<file path="src/rtl/fetch_stage_pkg.sv">
// Shared pipeline definitions: opcode fields, bubble encoding and fetch states.
package fetch_stage_pkg;

    localparam logic [4:0]  OP_HALT   = 5'b00000;
    localparam logic [4:0]  OP_NOP    = 5'b00001;
    localparam logic [15:0] NOP_INSTR = {OP_NOP, 11'b0};

    typedef enum logic [1:0] {
        FETCH = 2'd0,
        WAIT  = 2'd1,
        HALT  = 2'd2
    } fetch_state_t;

    function automatic logic is_halt(input logic [15:0] word);
        return word[15:11] == OP_HALT;
    endfunction

endpackage

</file>
<file path="src/rtl/if_id_reg.sv">
// Pipeline register with load/bubble controls; a bubble replaces the word with NOP.
module if_id_reg #(
    parameter int            W   = 16,
    parameter logic [W-1:0]  NOP = '0
) (
    input  logic         clk,
    input  logic         rst,
    input  logic         load,
    input  logic         bubble,
    input  logic [W-1:0] next_instr,
    input  logic [W-1:0] next_pc_inc,
    output logic [W-1:0] instr,
    output logic [W-1:0] pc_inc,
    output logic         valid
);

    // Load wins over bubble; a bubble keeps pc_inc so it tracks the last real word.
    always_ff @(posedge clk or posedge rst) begin
        if (rst) begin
            instr  <= NOP;
            pc_inc <= '0;
            valid  <= 1'b0;
        end else if (load) begin
            instr  <= next_instr;
            pc_inc <= next_pc_inc;
            valid  <= 1'b1;
        end else if (bubble) begin
            instr  <= NOP;
            valid  <= 1'b0;
        end
    end

endmodule

</file>
<file path="src/rtl/fetch_stage.sv">
// Instruction-fetch stage: PC, instruction-memory handshake, one-word stall buffer and IF/ID register.
module fetch_stage #(
    parameter logic [15:0] RESET_PC  = 16'h0000,
    parameter logic [15:0] NOP_INSTR = fetch_stage_pkg::NOP_INSTR
) (
    input  logic        clk,
    input  logic        rst,
    input  logic        stall,
    input  logic        redirect,
    input  logic [15:0] redirect_pc,
    output logic        imem_req,
    output logic [15:0] imem_addr,
    input  logic [15:0] imem_rdata,
    input  logic        imem_done,
    output logic [15:0] instr,
    output logic [15:0] FD_instr,
    output logic [15:0] FD_pc_inc,
    output logic        FD_valid,
    output logic        halted,
    output logic        err
);
    import fetch_stage_pkg::*;

    fetch_state_t state_reg, state_next;
    logic [15:0]  pc_reg, pc_next;
    logic [15:0]  ibuf_reg, ibuf_next;
    logic         ibuf_valid_reg, ibuf_valid_next;
    logic         drop_reg, drop_next;
    logic         halted_reg, halted_next;
    logic         err_reg, err_next;

    logic         issue, misaligned, mem_hit, avail, fd_load;
    logic [15:0]  word;

    // A request goes out only from FETCH with an aligned PC and an empty buffer.
    always_comb begin
        misaligned = (state_reg == FETCH) && pc_reg[0];
        issue      = (state_reg == FETCH) && !ibuf_valid_reg && !pc_reg[0] && !rst;
        imem_req   = issue || ((state_reg == WAIT) && !rst);
        mem_hit    = imem_done && (issue || ((state_reg == WAIT) && !drop_reg));
        avail      = (state_reg != HALT) && (ibuf_valid_reg || mem_hit);
        word       = ibuf_valid_reg ? ibuf_reg : imem_rdata;
        instr      = avail ? word : NOP_INSTR;
    end

    assign imem_addr = pc_reg;
    assign halted    = halted_reg;
    assign err       = err_reg;

    always_comb begin
        state_next      = state_reg;
        pc_next         = pc_reg;
        ibuf_next       = ibuf_reg;
        ibuf_valid_next = ibuf_valid_reg;
        drop_next       = drop_reg;
        halted_next     = halted_reg;
        err_next        = err_reg;
        fd_load         = 1'b0;

        if (state_reg == HALT) begin
            // A redirect here means the HALT was on a mispredicted path.
            if (redirect) begin
                pc_next     = redirect_pc;
                halted_next = 1'b0;
                state_next  = FETCH;
            end
        end else if (redirect) begin
            pc_next         = redirect_pc;
            ibuf_valid_next = 1'b0;
            if (imem_req && !imem_done) begin
                state_next = WAIT;
                drop_next  = 1'b1;
            end else begin
                state_next = FETCH;
                drop_next  = 1'b0;
            end
        end else if (misaligned) begin
            err_next   = 1'b1;
            state_next = HALT;
        end else if (avail) begin
            if (stall) begin
                ibuf_next       = word;
                ibuf_valid_next = 1'b1;
                state_next      = FETCH;
            end else begin
                fd_load         = 1'b1;
                pc_next         = pc_reg + 16'd2;
                ibuf_valid_next = 1'b0;
                if (is_halt(word)) begin
                    halted_next = 1'b1;
                    state_next  = HALT;
                end else begin
                    state_next = FETCH;
                end
            end
        end else if (issue) begin
            state_next = WAIT;
        end else if ((state_reg == WAIT) && imem_done) begin
            // Discarded response of an access that a redirect overtook.
            drop_next  = 1'b0;
            state_next = FETCH;
        end
    end

    always_ff @(posedge clk or posedge rst) begin
        if (rst) begin
            state_reg      <= FETCH;
            pc_reg         <= RESET_PC;
            ibuf_reg       <= '0;
            ibuf_valid_reg <= 1'b0;
            drop_reg       <= 1'b0;
            halted_reg     <= 1'b0;
            err_reg        <= 1'b0;
        end else begin
            state_reg      <= state_next;
            pc_reg         <= pc_next;
            ibuf_reg       <= ibuf_next;
            ibuf_valid_reg <= ibuf_valid_next;
            drop_reg       <= drop_next;
            halted_reg     <= halted_next;
            err_reg        <= err_next;
        end
    end

    if_id_reg #(
        .W   (16),
        .NOP (NOP_INSTR)
    ) u_if_id (
        .clk         (clk),
        .rst         (rst),
        .load        (fd_load),
        .bubble      (!fd_load),
        .next_instr  (word),
        .next_pc_inc (pc_reg + 16'd2),
        .instr       (FD_instr),
        .pc_inc      (FD_pc_inc),
        .valid       (FD_valid)
    );

endmodule
</file>
<file path="config.mk">
export PLATFORM = asap7
export DESIGN_NAME = fetch_stage
export DESIGN_NICKNAME = d
export VERILOG_FILES = /design/src/rtl/fetch_stage_pkg.sv /design/src/rtl/if_id_reg.sv /design/src/rtl/fetch_stage.sv
export SDC_FILE = /design/constraint.sdc
export NUM_CORES = 1
export LEC_CHECK = 0
export BUFFER_PORTS_ARGS = -buffer_cell BUFx4_ASAP7_75t_R
export CORE_AREA = 1 1 12.8 14.2
export CORNER = BC
export CTS_BUF_LIST = BUFx4_ASAP7_75t_R
export DETAILED_ROUTE_END_ITERATION = 8
export DIE_AREA = 0 0 13.8 15.2
export PLACE_DENSITY = 0.64
export SYNTH_ARGS = -nofsm -noshare
export SYNTH_HDL_FRONTEND = slang
export SYNTH_SLANG_ARGS = --single-unit
</file>
<file path="constraint.sdc">
# times in ps, capacitances in fF
create_clock -name clk -period 860 [get_ports clk]
set_input_delay 86 -clock clk [delete_from_list [all_inputs] [get_ports clk]]
set_output_delay 86 -clock clk [all_outputs]
set_load 2 [all_outputs]
</file>
==> impl_summary.txt, run 1 <==
----------------------------------------------------
[Worst setup path]
  Slowest Stage Delay on Critical Path ... between 100 and 150 ps
  Slowest cell on the critical path ... DFFASRHQNx1_ASAP7_75t_R
  Arrival time of data at the critical path endpoint ... 381 ps
  Gate family responsible for the most delay along the worst path ... flip-flops
  Worst setup path class ... register to primary output
  Cells along the critical path ... INVx1, AO31x2, OA21x2, AND2x2, BUFx4
  Critical Path Start Type ... register
  WP buf/inv ... 2
  Data required time of the worst path ... 774 ps
  Worst setup EP type ... primary output
  Peak fanout along the critical path ... 39

[Cells and area]
  Most common library cell in the layout ignoring fill and taps ... BUFx4_ASAP7_75t_R
  Synth-to-layout area growth ... 25.49%
  Final-layout fill cell count ... ~840
  Final net count ... between 600 and 700
  Final core occ ... 49.11%
  Antenna cells ... 0
  Top library cells by usage in the layout, fill and taps aside ... BUFx4_ASAP7_75t_R (114), INVx1_ASAP7_75t_R (74), DFFASRHQNx1_ASAP7_75t_R (71), TIEHIx1_ASAP7_75t_R (71), AO21x1_ASAP7_75t_R (61)
  Proportion of layout cells with a drive suffix above 1 ... 37.75%

[Timing]
  Total Negative Setup Slacks ... 0 ps
  Measured slew at the worst slew-check pin ... 194.8 ps
  Maximum clock skew at final layout ... 2.994 ps
  Final count of hold timing violations ... 0
  Post-route clock period utilization ... 54.34%
  F_max ... 2.140 GHz
  Min Clock Period, post-route ... 467.4 ps
  Number of max-slew violations in the final report ... 0
  Remaining max-slew budget at the tightest pin ... around two fifths
  Worst-case hold slack ... 37.97 ps
  Setup repair after global routing missed its margin ... false
  Setup violation total in the final timing report ... 0

[Clock tree]
  Num Clock Sinks ... 71
  Clk Latency, worst-skew pair ... around 47 ps
  CTS tree ... built
  Clock tree root driver cell ... BUFx4_ASAP7_75t_R
  Number of cells upsized or downsized after cts ... 0
  Total CTS buffers ... 9
  Number of buffers added for setup after CTS ... 0
  Maximum root-to-sink buffer count ... 2
  Number of hold-repair buffers added at the cts stage ... 0
  Number of H-tree levels ... 3
  Clock input transition at the sequential cells of the worst setup and hold paths ... 17 ps

[Power]
  Register share of total power ... approximately two fifths
  Clock network fraction of total power ... 17.0%
  Switching Fraction ... a little over a third
  Power per Cell Area ... 5785 nW/µm²
  Pleak ... 0.03886 µW
  Peak supply drop ... approximately 1000 µV
  Power Internal ... 281.4 µW
  P_sw ... ~150 µW
  Combinational Power Share ... roughly 43%

[Die]
  I/O pin cnt ... between 100 and 150
  Initial standard-cell utilization of the core ... 39.13%
  Overall die width ... 13.80 µm
  Height of the die ... about 15 µm
  Core region area ... 152.6 µm²
  Floorplan die area ... 209.8 µm²
  Std-Cell Rows ... 48

[Routing]
  DRC violation count after routing ... 0
  Length of routed M4 wiring ... 121 µm
  Wl on M2 ... 499 µm
  Antenna violation net count after detailed routing ... 0
  Wirelength per Cell ... roughly 1.9 µm
  Vias post-DR ... 4462
  Final Routed Wirelength ... around 1400 µm
  Routed wire length on M3 ... 670 µm
  Uppermost routed layer ... M5
  Count of TritonRoute iterations in the first routing pass ... 4
  DR vias/cell ... between 6 and 7
  DR iter-0 viols ... 124

[Placed design]
  Post-DP HPWL ... 1001 µm
  Count of input and output buffers ... around 100
  Routability-driven placement congestion ratio ... 0.5632

[Logic synthesis]
  Total of flip-flops plus latches after synthesis ... 71
  Instance count of the mapped netlist ... between 400 and 500
  Leading cell types by total area after synthesis ... DFFASRHQNx1_ASAP7_75t_R (45%), AO21x1_ASAP7_75t_R (8.9%), AND2x2_ASAP7_75t_R (8.6%)
  Number of warning messages in the yosys log ... 1
  Number of distinct library cells after synthesis ... 37
  Seq/Total Area, Yosys ... 45.08%
  Netlist area before placement ... 59.71 µm²
  Fraction of post-synthesis cell area in the top cell type by area ... between 40% and 50%
  Cell taking the most area after synthesis ... DFFASRHQNx1_ASAP7_75t_R
  Mean post-synth cell area ... 0.1324 µm²

[Global routing]
  Wire length of the first global-routing pass ... 2168 µm
  Total congestion overflow ... 0
  Total routing resource utilization after global routing ... 8.119%
  Pin count of the biggest net entering global routing ... 40
  Number of global-route vias before repair ... ~4300

[Run]
  Max Cap Viol ... 0

[Worst hold path]
  Type of the most critical hold path ... register to register

[Run status]
  Result of the run ... complete, no violations

----------------------------------------------------
[final timing paths]
path,end,slack [ps],cells after the start,startpoint
min reg2reg,u_if_id.pc_inc[4]$_DFFE_PP0P_,38,1,u_if_id.pc_inc[4]$_DFFE_PP0P_
max reg2reg,u_if_id.pc_inc[12]$_DFFE_PP0P_,457,6,ibuf_valid_reg$_DFFE_PP0P_
max,instr[3],393,5,ibuf_valid_reg$_DFFE_PP0P_
min,u_if_id.pc_inc[4]$_DFFE_PP0P_,38,1,u_if_id.pc_inc[4]$_DFFE_PP0P_
min in group asynchronous,imem_addr[15]$_DFFE_PP0P_,69,2,rst
max in group asynchronous,u_if_id.instr[11]$_DFF_PP1_,678,3,rst
[cell type report]
class	count	area, µm²	area share (%)
Multi-Input combinational cell	272	26.58	35.47
Clock buffer	10	1.021	1.362
Inverter	78	3.485	4.651
Clock inverter	5	0.3208	0.4281
Tie cell	71	3.106	4.145
Tap cell	96	2.799	3.736
Timing Repair Buffer	105	10.70	14.28
Sequential cell	71	26.91	35.92
[through the flow]
step,std cells,area (µm²),power (µW),setup slack [ps]
2_1_floorplan,521,62.77,305.5,398.5
5_1_grt,708,74.93,449.6,374.1
3_3_place_gp,693,73.59,362.0,448.4
6_report,708,74.93,433.5,392.6
4_1_cts,708,74.93,436.5,391.5
3_5_place_dp,693,73.59,363.2,445.2
[per-layer routing]
| metal | vias up | GRT usage (%) |
|---|---|---|
| M5 | 0 | 3.746 |
| M6 | 0 | 0 |
| M7 | - | 0 |
| M3 | 314 | 16.25 |
| M4 | 74 | 2.019 |
| M1 | 1705 | - |
| M2 | 2369 | 17.83 |
[synth_stat cells]
cell type / number
BUFx2_ASAP7_75t_R: 17
INVx2_ASAP7_75t_R: 2
INVx3_ASAP7_75t_R: 1
XNOR2x1_ASAP7_75t_R: 1
AO221x2_ASAP7_75t_R: 1
BUFx6f_ASAP7_75t_R: 5
OR4x2_ASAP7_75t_R: 2
OA21x2_ASAP7_75t_R: 18
NAND3x1_ASAP7_75t_R: 1
OA22x2_ASAP7_75t_R: 3
TIEHIx1_ASAP7_75t_R: 1
NAND2x1_ASAP7_75t_R: 23
XNOR2x2_ASAP7_75t_R: 2
AO211x2_ASAP7_75t_R: 1
NOR3x1_ASAP7_75t_R: 1
AO21x1_ASAP7_75t_R: 61
INVx1_ASAP7_75t_R: 75
AO31x2_ASAP7_75t_R: 3
BUFx3_ASAP7_75t_R: 3
NAND2x2_ASAP7_75t_R: 1
OAI21x1_ASAP7_75t_R: 7
OA211x2_ASAP7_75t_R: 5
OR3x4_ASAP7_75t_R: 2
AND3x1_ASAP7_75t_R: 31
OR2x2_ASAP7_75t_R: 7
OA33x2_ASAP7_75t_R: 1
OA31x2_ASAP7_75t_R: 2
OR4x1_ASAP7_75t_R: 2
AOI21x1_ASAP7_75t_R: 1
NOR2x1_ASAP7_75t_R: 12
BUFx4f_ASAP7_75t_R: 4
AND4x1_ASAP7_75t_R: 2
AO32x1_ASAP7_75t_R: 7
OR3x1_ASAP7_75t_R: 11
DFFASRHQNx1_ASAP7_75t_R: 71
OR5x1_ASAP7_75t_R: 5
AND2x2_ASAP7_75t_R: 59
[kinds of logic after synthesis]
family                    after synthesis  share of synthesized area (%)
AOI/OAI and AO/OA                     110                          19.46
xor gates and xnor gates                3                         0.8303
buffers and inverters                 107                          10.33
DFF                                    71                          45.08
other                                   1                        0.07326
and+or+nand+nor                       159                          24.22
[power groups by stage]
| stage | clock, µW | combinational (µW) | sequential, µW |
|---|---|---|---|
| floorplan | 0 | 136 | 170 |
| global placement | 0 | 185 | 177 |
| detailed placement | 0 | 186 | 177 |
| CTS | 75.4 | 187 | 174 |
| global route | 78.6 | 195 | 176 |
| finish | 73.6 | 186 | 174 |
[worst reg2reg max path, delay by kind of cell (launching register included)]
family                 cells  stage delay, ps
AOI/OAI and AO/OA          2              55
DFF                        1             119
buffers and inverters      2             138
and+or+nand+nor            2              78
(Power assumes the default switching activity.)
==> run 2: changes to the inputs <==
- ABC_AREA: unset -> 1
- CORE_AREA: 1 1 12.8 14.2 -> 1 1 13.2 14.6
- DIE_AREA: 0 0 13.8 15.2 -> 0 0 14.2 15.6
- PLACE_DENSITY: 0.64 -> 0.67
- clock period: 860 -> 420 ps (I/O delays scaled with it)
==> run 2 against run 1 <==
Against the previous run: design area grew 7.0%; sequential share of layout area shrank 2.4 points; global-route usage decreased by 0.58 points; register-to-register slack got worse by 380 ps; clock skew increased by 0.21 ps; clock-buffer cell count unchanged.
==> impl_summary.txt, run 2 <==
----------------------------------------------------
[Timing]
  Remaining max-slew budget at the tightest pin ... between 40% and 50%
  Number of max-slew violations in the final report ... 0
  Setup violation total in the final timing report ... 0
  Total Negative Setup Slacks ... 0 ps
  Final count of hold timing violations ... 0
  Worst-case hold slack ... 11.71 ps
  Setup repair after global routing missed its margin ... false
  Maximum clock skew at final layout ... 3.206 ps
  Min Clock Period, post-route ... 346.9 ps
  F_max ... between 2 and 3 GHz
  Post-route clock period utilization ... ~83%
  Fin worst setup slack ... 73.14 ps
  Measured slew at the worst slew-check pin ... 171.9 ps

[Logic synthesis]
  Cell taking the most area after synthesis ... DFFASRHQNx1_ASAP7_75t_R
  Instance count of the mapped netlist ... 469
  Seq/Total Area, Yosys ... 41.87%
  Leading cell type by number of instances after synthesis ... INVx1_ASAP7_75t_R
  Number of warning messages in the yosys log ... 1
  Proportion of register bits with asynchronous set or reset after synthesis ... 100.0%
  Number of distinct library cells after synthesis ... 27
  Mean post-synth cell area ... 0.1371 µm²
  Fraction of post-synthesis cell area in the top cell type by area ... 41.87%
  Flip-flop cell with the highest count after synthesis ... DFFASRHQNx1_ASAP7_75t_R
  Most frequent cells after synthesis ... INVx1_ASAP7_75t_R (72), DFFASRHQNx1_ASAP7_75t_R (71), NOR2x1_ASAP7_75t_R (65), OAI21x1_ASAP7_75t_R (56), NAND2x1_ASAP7_75t_R (51)
  Leading cell types by total area after synthesis ... DFFASRHQNx1_ASAP7_75t_R (42%), OAI21x1_ASAP7_75t_R (10%), NOR2x1_ASAP7_75t_R (8.8%)
  Total of flip-flops plus latches after synthesis ... 71
  Netlist area before placement ... 64.28 µm²

[Global routing]
  Wire length of the first global-routing pass ... 2102 µm
  Pin count of the biggest net entering global routing ... between 70 and 80
  Total routing resource utilization after global routing ... 7.541%
  Total congestion overflow ... 0
  Number of global-route vias before repair ... 4295

[Placed design]
  Routability-driven placement congestion ratio ... 0.6007
  Post-DP HPWL ... roughly 990 µm
  Count of input and output buffers ... 104
  Post-Place Worst Slack ... 76.64 ps

[Clock tree]
  Maximum root-to-sink buffer count ... 2
  Clock input transition at the sequential cells of the worst setup and hold paths ... between 15 and 20 ps
  Num Clock Sinks ... 71
  Number of H-tree levels ... 3
  Clk Latency, worst-skew pair ... 47 ps
  CTS tree ... built
  Total CTS buffers ... 9
  Clock tree root driver cell ... BUFx4_ASAP7_75t_R
  Number of cells upsized or downsized after cts ... 0
  Number of hold-repair buffers added at the cts stage ... 0
  Number of buffers added for setup after CTS ... 0

[Routing]
  Vias post-DR ... 4426
  Antenna violation net count after detailed routing ... 0
  Final Routed Wirelength ... 1315 µm
  Count of TritonRoute iterations in the first routing pass ... 3
  DR vias/cell ... 5.997
  DR iter-0 viols ... 66
  Routed wire length on M3 ... 630 µm
  Wl on M2 ... 494 µm
  Length of routed M4 wiring ... 115 µm
  Wirelength per Cell ... 1.782 µm
  DRC violation count after routing ... 0

[Cells and area]
  Synth-to-layout area growth ... 24.77%
  Final net count ... 671
  Final-layout fill cell count ... 914
  Antenna cells ... 0
  Area taken by flip-flops and latches ... 26.91 µm²
  Area taken by multi-input logic gates ... 31.43 µm²
  Top library cells by usage in the layout, fill and taps aside ... BUFx4_ASAP7_75t_R (114), INVx1_ASAP7_75t_R (72), DFFASRHQNx1_ASAP7_75t_R (71), TIEHIx1_ASAP7_75t_R (71), NOR2x1_ASAP7_75t_R (65)
  Most common library cell in the layout ignoring fill and taps ... BUFx4_ASAP7_75t_R
  Proportion of layout cells with a drive suffix above 1 ... 28.37%

[Die]
  Floorplan die area ... approximately 220 µm²
  I/O pin cnt ... between 100 and 150
  Overall die width ... 14.20 µm
  Height of the die ... 15.60 µm
  Std-Cell Rows ... 50
  Initial standard-cell utilization of the core ... 39.19%
  Core region area ... 164.0 µm²

[Power]
  Pleak ... ~0.04 µW
  Power per Cell Area ... approximately 14000 nW/µm²
  Peak supply drop ... around 2500 µV

[Worst setup path]
  Arrival time of data at the critical path endpoint ... ~380 ps
  Slowest cell on the critical path ... NAND2x1_ASAP7_75t_R
  Peak fanout along the critical path ... 21
  Data required time of the worst path ... 454 ps
  Worst setup path class ... register to register
  Worst setup EP type ... register
  Cells along the critical path ... NAND3x1, NOR3x1, OAI21x1, NOR2x1, NAND2x1, OA21x2
  Critical Path Start Type ... register
  Slowest Stage Delay on Critical Path ... about 97 ps

[Run status]
  Result of the run ... complete, no violations

[Worst hold path]
  Type of the most critical hold path ... input port to register

[Run]
  Max Cap Viol ... 0

----------------------------------------------------
-- run 2: cell count changes after synthesis, sizes merged, moves of 8 or more --
cell and change:
NAND2 +56, OAI21 +49, NOR2 +56, XOR2 +8, AND3 -26, AND2 -56
OR3 -11, AO21 -19, AOI21 +9, OA21 -11
-- run 2: critical path, delay by kind of cell (launching register included) --
| kind | cells | cell delay [ps] |
|---|---|---|
| AOI/OAI and AO/OA | 2 | 70 |
| DFF | 1 | 65 |
| and+or+nand+nor | 4 | 192 |
-- run 2: report_power, final --
| part | leakage, µW | internal (µW) | switching [µW] |
|---|---|---|---|
| registers | 0.00796 | 335 | 53.9 |
| logic | 0.0304 | 265 | 333 |
| clock network | 0.000957 | 61.2 | 90.7 |
-- run 2: cell families (layout without fill, tap and decap cells) --
logic type / Yosys count / after routing / share of synthesized area (%)
flops: 71 / 71 / 41.87
simple gates: 172 / 172 / 27.87
other cells: 1 / 71 / 0.06804
buf+inv: 101 / 200 / 9.163
compound gates: 116 / 116 / 19.03
xor+xnor: 8 / 8 / 1.996
-- run 2: layout make-up --
cell class	count	share of cell area, %
Multi-Input combinational cell	296	39.19
Sequential cell	71	33.56
Timing Repair Buffer	108	13.74
Inverter	77	4.326
Tie cell	71	3.872
Tap cell	100	3.636
Clock buffer	10	1.272
Clock inverter	5	0.3999
-- run 2: per-stage QoR --
stage	instance area [µm²]	total power, µW	utilization (%)	cells
2_1_floorplan	67.35	844.0	-	539
3_3_place_gp	78.86	992.2	48.08	723
3_5_place_dp	78.86	997.1	48.08	723
4_1_cts	80.20	1149	48.90	738
5_1_grt	80.20	1184	48.90	738
6_report	80.20	1139	48.90	738
-- run 2: layer usage --
layer | vias to the layer above | track usage [%] | share of wire (%)
M3 | 232 | 14.55 | 48
M4 | 83 | 1.769 | 8.7
M5 | 0 | 3.573 | 5.6
M1 | 1701 | - | -
M2 | 2410 | 17.23 | 38
M6 | 0 | 0 | 0
M7 | - | 0 | 0
-- run 2: worst paths after layout --
check	slack, ps	end	from	depth (start not counted)
worst max-delay path	73	ibuf_reg[12]$_DFFE_PP0P_	state_reg[1]$_DFFE_PP0P_	6
worst min register to register	40	halted$_DFFE_PP0P_	halted$_DFFE_PP0P_	1
worst max register to register	73	ibuf_reg[12]$_DFFE_PP0P_	state_reg[1]$_DFFE_PP0P_	6
max in group asynchronous	335	u_if_id.instr[11]$_DFF_PP1_	rst	3
min in group asynchronous	24	u_if_id.valid$_DFF_PP0_	rst	3
worst min-delay path	12	imem_addr[0]$_DFFE_PP0P_	redirect_pc[0]	2
==> run 3: changes to the inputs <==
- PLACE_DENSITY: 0.67 -> 0.64
- clock period: 420 -> 334 ps (I/O delays scaled with it)
==> run 3 against run 2 <==
Against the previous run: final cell count grew 1.1%; register-to-register slack worse by 42 ps; via count up 0.61%; flip-flop and latch count is the same; die area stayed put; clock power is 26% higher; global-route usage is 0.16 points lower; critical endpoint is now instr[14].
==> impl_summary.txt, run 3 (synthesis results as in run 2) <==
----------------------------------------------------
[Run status]
  Result of the run ... complete, no violations

[Global routing]
  Total routing resource utilization after global routing ... around 7.4%
  Number of global-route vias before repair ... 4347
  Pin count of the biggest net entering global routing ... 73
  Total congestion overflow ... 0
  Wire length of the first global-routing pass ... 2089 µm

[Timing]
  Setup violation total in the final timing report ... 0
  Worst-case hold slack ... 13.93 ps
  Min Clock Period, post-route ... 304.3 ps
  Fin worst setup slack ... 29.66 ps
  Final count of hold timing violations ... 0
  Post-route clock period utilization ... approximately nine tenths
  Total Negative Setup Slacks ... 0 ps
  Measured slew at the worst slew-check pin ... 106.6 ps
  F_max ... 3.286 GHz
  Number of max-slew violations in the final report ... 0
  Setup repair after global routing missed its margin ... false
  Remaining max-slew budget at the tightest pin ... 66.68%
  Maximum clock skew at final layout ... 3.018 ps

[Worst setup path]
  Cells along the critical path ... NAND3x1, NOR3x1, OAI21x1, BUFx3, NOR2x1, BUFx4
  Peak fanout along the critical path ... 12
  Gate family responsible for the most delay along the worst path ... flip-flops
  Worst setup path class ... register to primary output
  Reg2reg path depth ... 7
  WP buf/inv ... 2
  Worst setup EP type ... primary output
  Slowest Stage Delay on Critical Path ... between 60 and 70 ps
  Crit Reg-Reg Endpoint ... u_if_id.instr[15]$_DFF_PP0_
  Arrival time of data at the critical path endpoint ... approximately 270 ps
  Register-to-register setup slack ... 31 ps
  Critical Path Start Type ... register
  Slowest cell on the critical path ... DFFASRHQNx1_ASAP7_75t_R
  Launch point of the worst reg-to-reg path ... state_reg[1]$_DFFE_PP0P_
  Data required time of the worst path ... 301 ps

[Worst hold path]
  Hold endpoint ... imem_addr[0]$_DFFE_PP0P_
  Hold Path Cell Cnt ... 3
  Hold_sp ... redirect_pc[0]
  Type of the most critical hold path ... input port to register

[Die]
  Std-Cell Rows ... 50
  I/O pin cnt ... around 110
  Floorplan die area ... 221.5 µm²
  Height of the die ... around 16 µm
  Overall die width ... 14.20 µm
  Core region area ... approximately 160 µm²
  Initial standard-cell utilization of the core ... 39.19%

[Clock tree]
  Clock tree root driver cell ... BUFx4_ASAP7_75t_R
  Total CTS buffers ... 9
  CTS tree ... built
  Num Clock Sinks ... 71
  Clk Latency, worst-skew pair ... 47 ps
  Maximum root-to-sink buffer count ... 2
  Number of buffers added for setup after CTS ... 0
  Clock input transition at the sequential cells of the worst setup and hold paths ... approximately 18 ps
  Number of H-tree levels ... 3
  Number of cells upsized or downsized after cts ... 0

[Power]
  Peak supply drop ... 3847 µV
  Switching Fraction ... 42.33%
  Pleak ... 0.03991 µW
  P_sw ... 609.2 µW
  Power Internal ... ~830 µW
  Combinational Power Share ... 52.7%
  Clock network fraction of total power ... 13.3%
  Register share of total power ... 33.9%
  Power per Cell Area ... 17800 nW/µm²

[Placed design]
  Count of input and output buffers ... approximately 100
  Routability-driven placement congestion ratio ... 0.5556
  Cell Count Post-Placement ... 729
  Post-Place Worst Slack ... 41.95 ps
  Post-DP HPWL ... between 1000 and 1500 µm

[Routing]
  DR iter-0 viols ... 94
  Final Routed Wirelength ... 1304 µm
  Count of TritonRoute iterations in the first routing pass ... 2
  Antenna violation net count after detailed routing ... 0
  Wirelength per Cell ... 1.748 µm
  DR vias/cell ... between 5 and 6
  DRC violation count after routing ... 0
  Vias post-DR ... 4453

[Cells and area]
  Synth-to-layout area growth ... 25.77%
  Antenna cells ... 0
  Post-layout instance count excluding filler cells ... 746
  Proportion of layout cells with a drive suffix above 1 ... 29.26%
  Final core occ ... 49.29%
  Final-layout fill cell count ... approximately 910
  Top library cells by usage in the layout, fill and taps aside ... BUFx4_ASAP7_75t_R (113), INVx1_ASAP7_75t_R (72), DFFASRHQNx1_ASAP7_75t_R (71), TIEHIx1_ASAP7_75t_R (71), NOR2x1_ASAP7_75t_R (65)
  Most common library cell in the layout ignoring fill and taps ... BUFx4_ASAP7_75t_R
  Final net count ... between 600 and 700
  Area taken by multi-input logic gates ... 31.43 µm²
  Area taken by flip-flops and latches ... between 20 and 30 µm²

[Run]
  Max Cap Viol ... 0

----------------------------------------------------
## run 3: cell count changes in the layout (fill, tap and decap cells not counted), sizes merged
cell	change
BUF	+6
INV	+2
## run 3: what timing repair did
item                                   CTS  global route
setup endpoints to repair                0             0
endpoints found under the hold margin    0             1
hold buffers                             0             1
## run 3: tightest hold or removal path, cell delays in order
cell,delay (ps)
BUFx2_ASAP7_75t_R,10
BUFx4_ASAP7_75t_R,17
AO21x1_ASAP7_75t_R,13
## run 3: stage by stage
step | area (µm²) | total power (µW)
global route | 80.85 | 1493
CTS | 80.77 | 1449
floorplan | 67.35 | 1061
finish | 80.85 | 1439
global placement | 79.39 | 1251
detailed placement | 79.39 | 1259
## run 3: layout make-up
class	count	share of cell area [%]
Tie cell	71	3.841
Multi-Input combinational cell	296	38.88
Sequential cell	71	33.29
Clock buffer	9	1.136
Clock inverter	7	0.5771
Tap cell	100	3.607
Timing Repair Buffer	115	14.37
Inverter	77	4.292
## run 3: how the worst max path moves through the flow
stage / start / endpoint / slack, ps / depth (start not counted)
2_1_floorplan: rst / imem_addr[3]$_DFFE_PP0P_ / 43 / 10
3_3_place_gp: state_reg[1]$_DFFE_PP0P_ / u_if_id.instr[13]$_DFF_PP0_ / 45 / 7
3_5_place_dp: state_reg[1]$_DFFE_PP0P_ / u_if_id.instr[15]$_DFF_PP0_ / 42 / 7
4_1_cts: state_reg[1]$_DFFE_PP0P_ / instr[2] / 30 / 6
5_1_grt: state_reg[1]$_DFFE_PP0P_ / instr[13] / 18 / 6
6_report: state_reg[1]$_DFFE_PP0P_ / instr[14] / 30 / 6
## run 3: per-layer routing
layer  share of wire, %  track usage (%)  wire [µm]  up-vias
M7                    0                0          0        -
M6                    0                0          0        0
M5                  6.1            3.610         79        0
M4                  8.7            1.842        113       75
M3                   48            14.02        622      259
M2                   38            16.96        489     2402
M1                    -                -          -     1717
## run 3: power by group through the flow
stage	sequential, µW	clock (µW)	combinational, µW
final	488	192	759
after global routing	494	205	794
after CTS	489	195	765
after detailed placement	497	0	762
after global placement	495	0	756
after floorplan	486	0	576
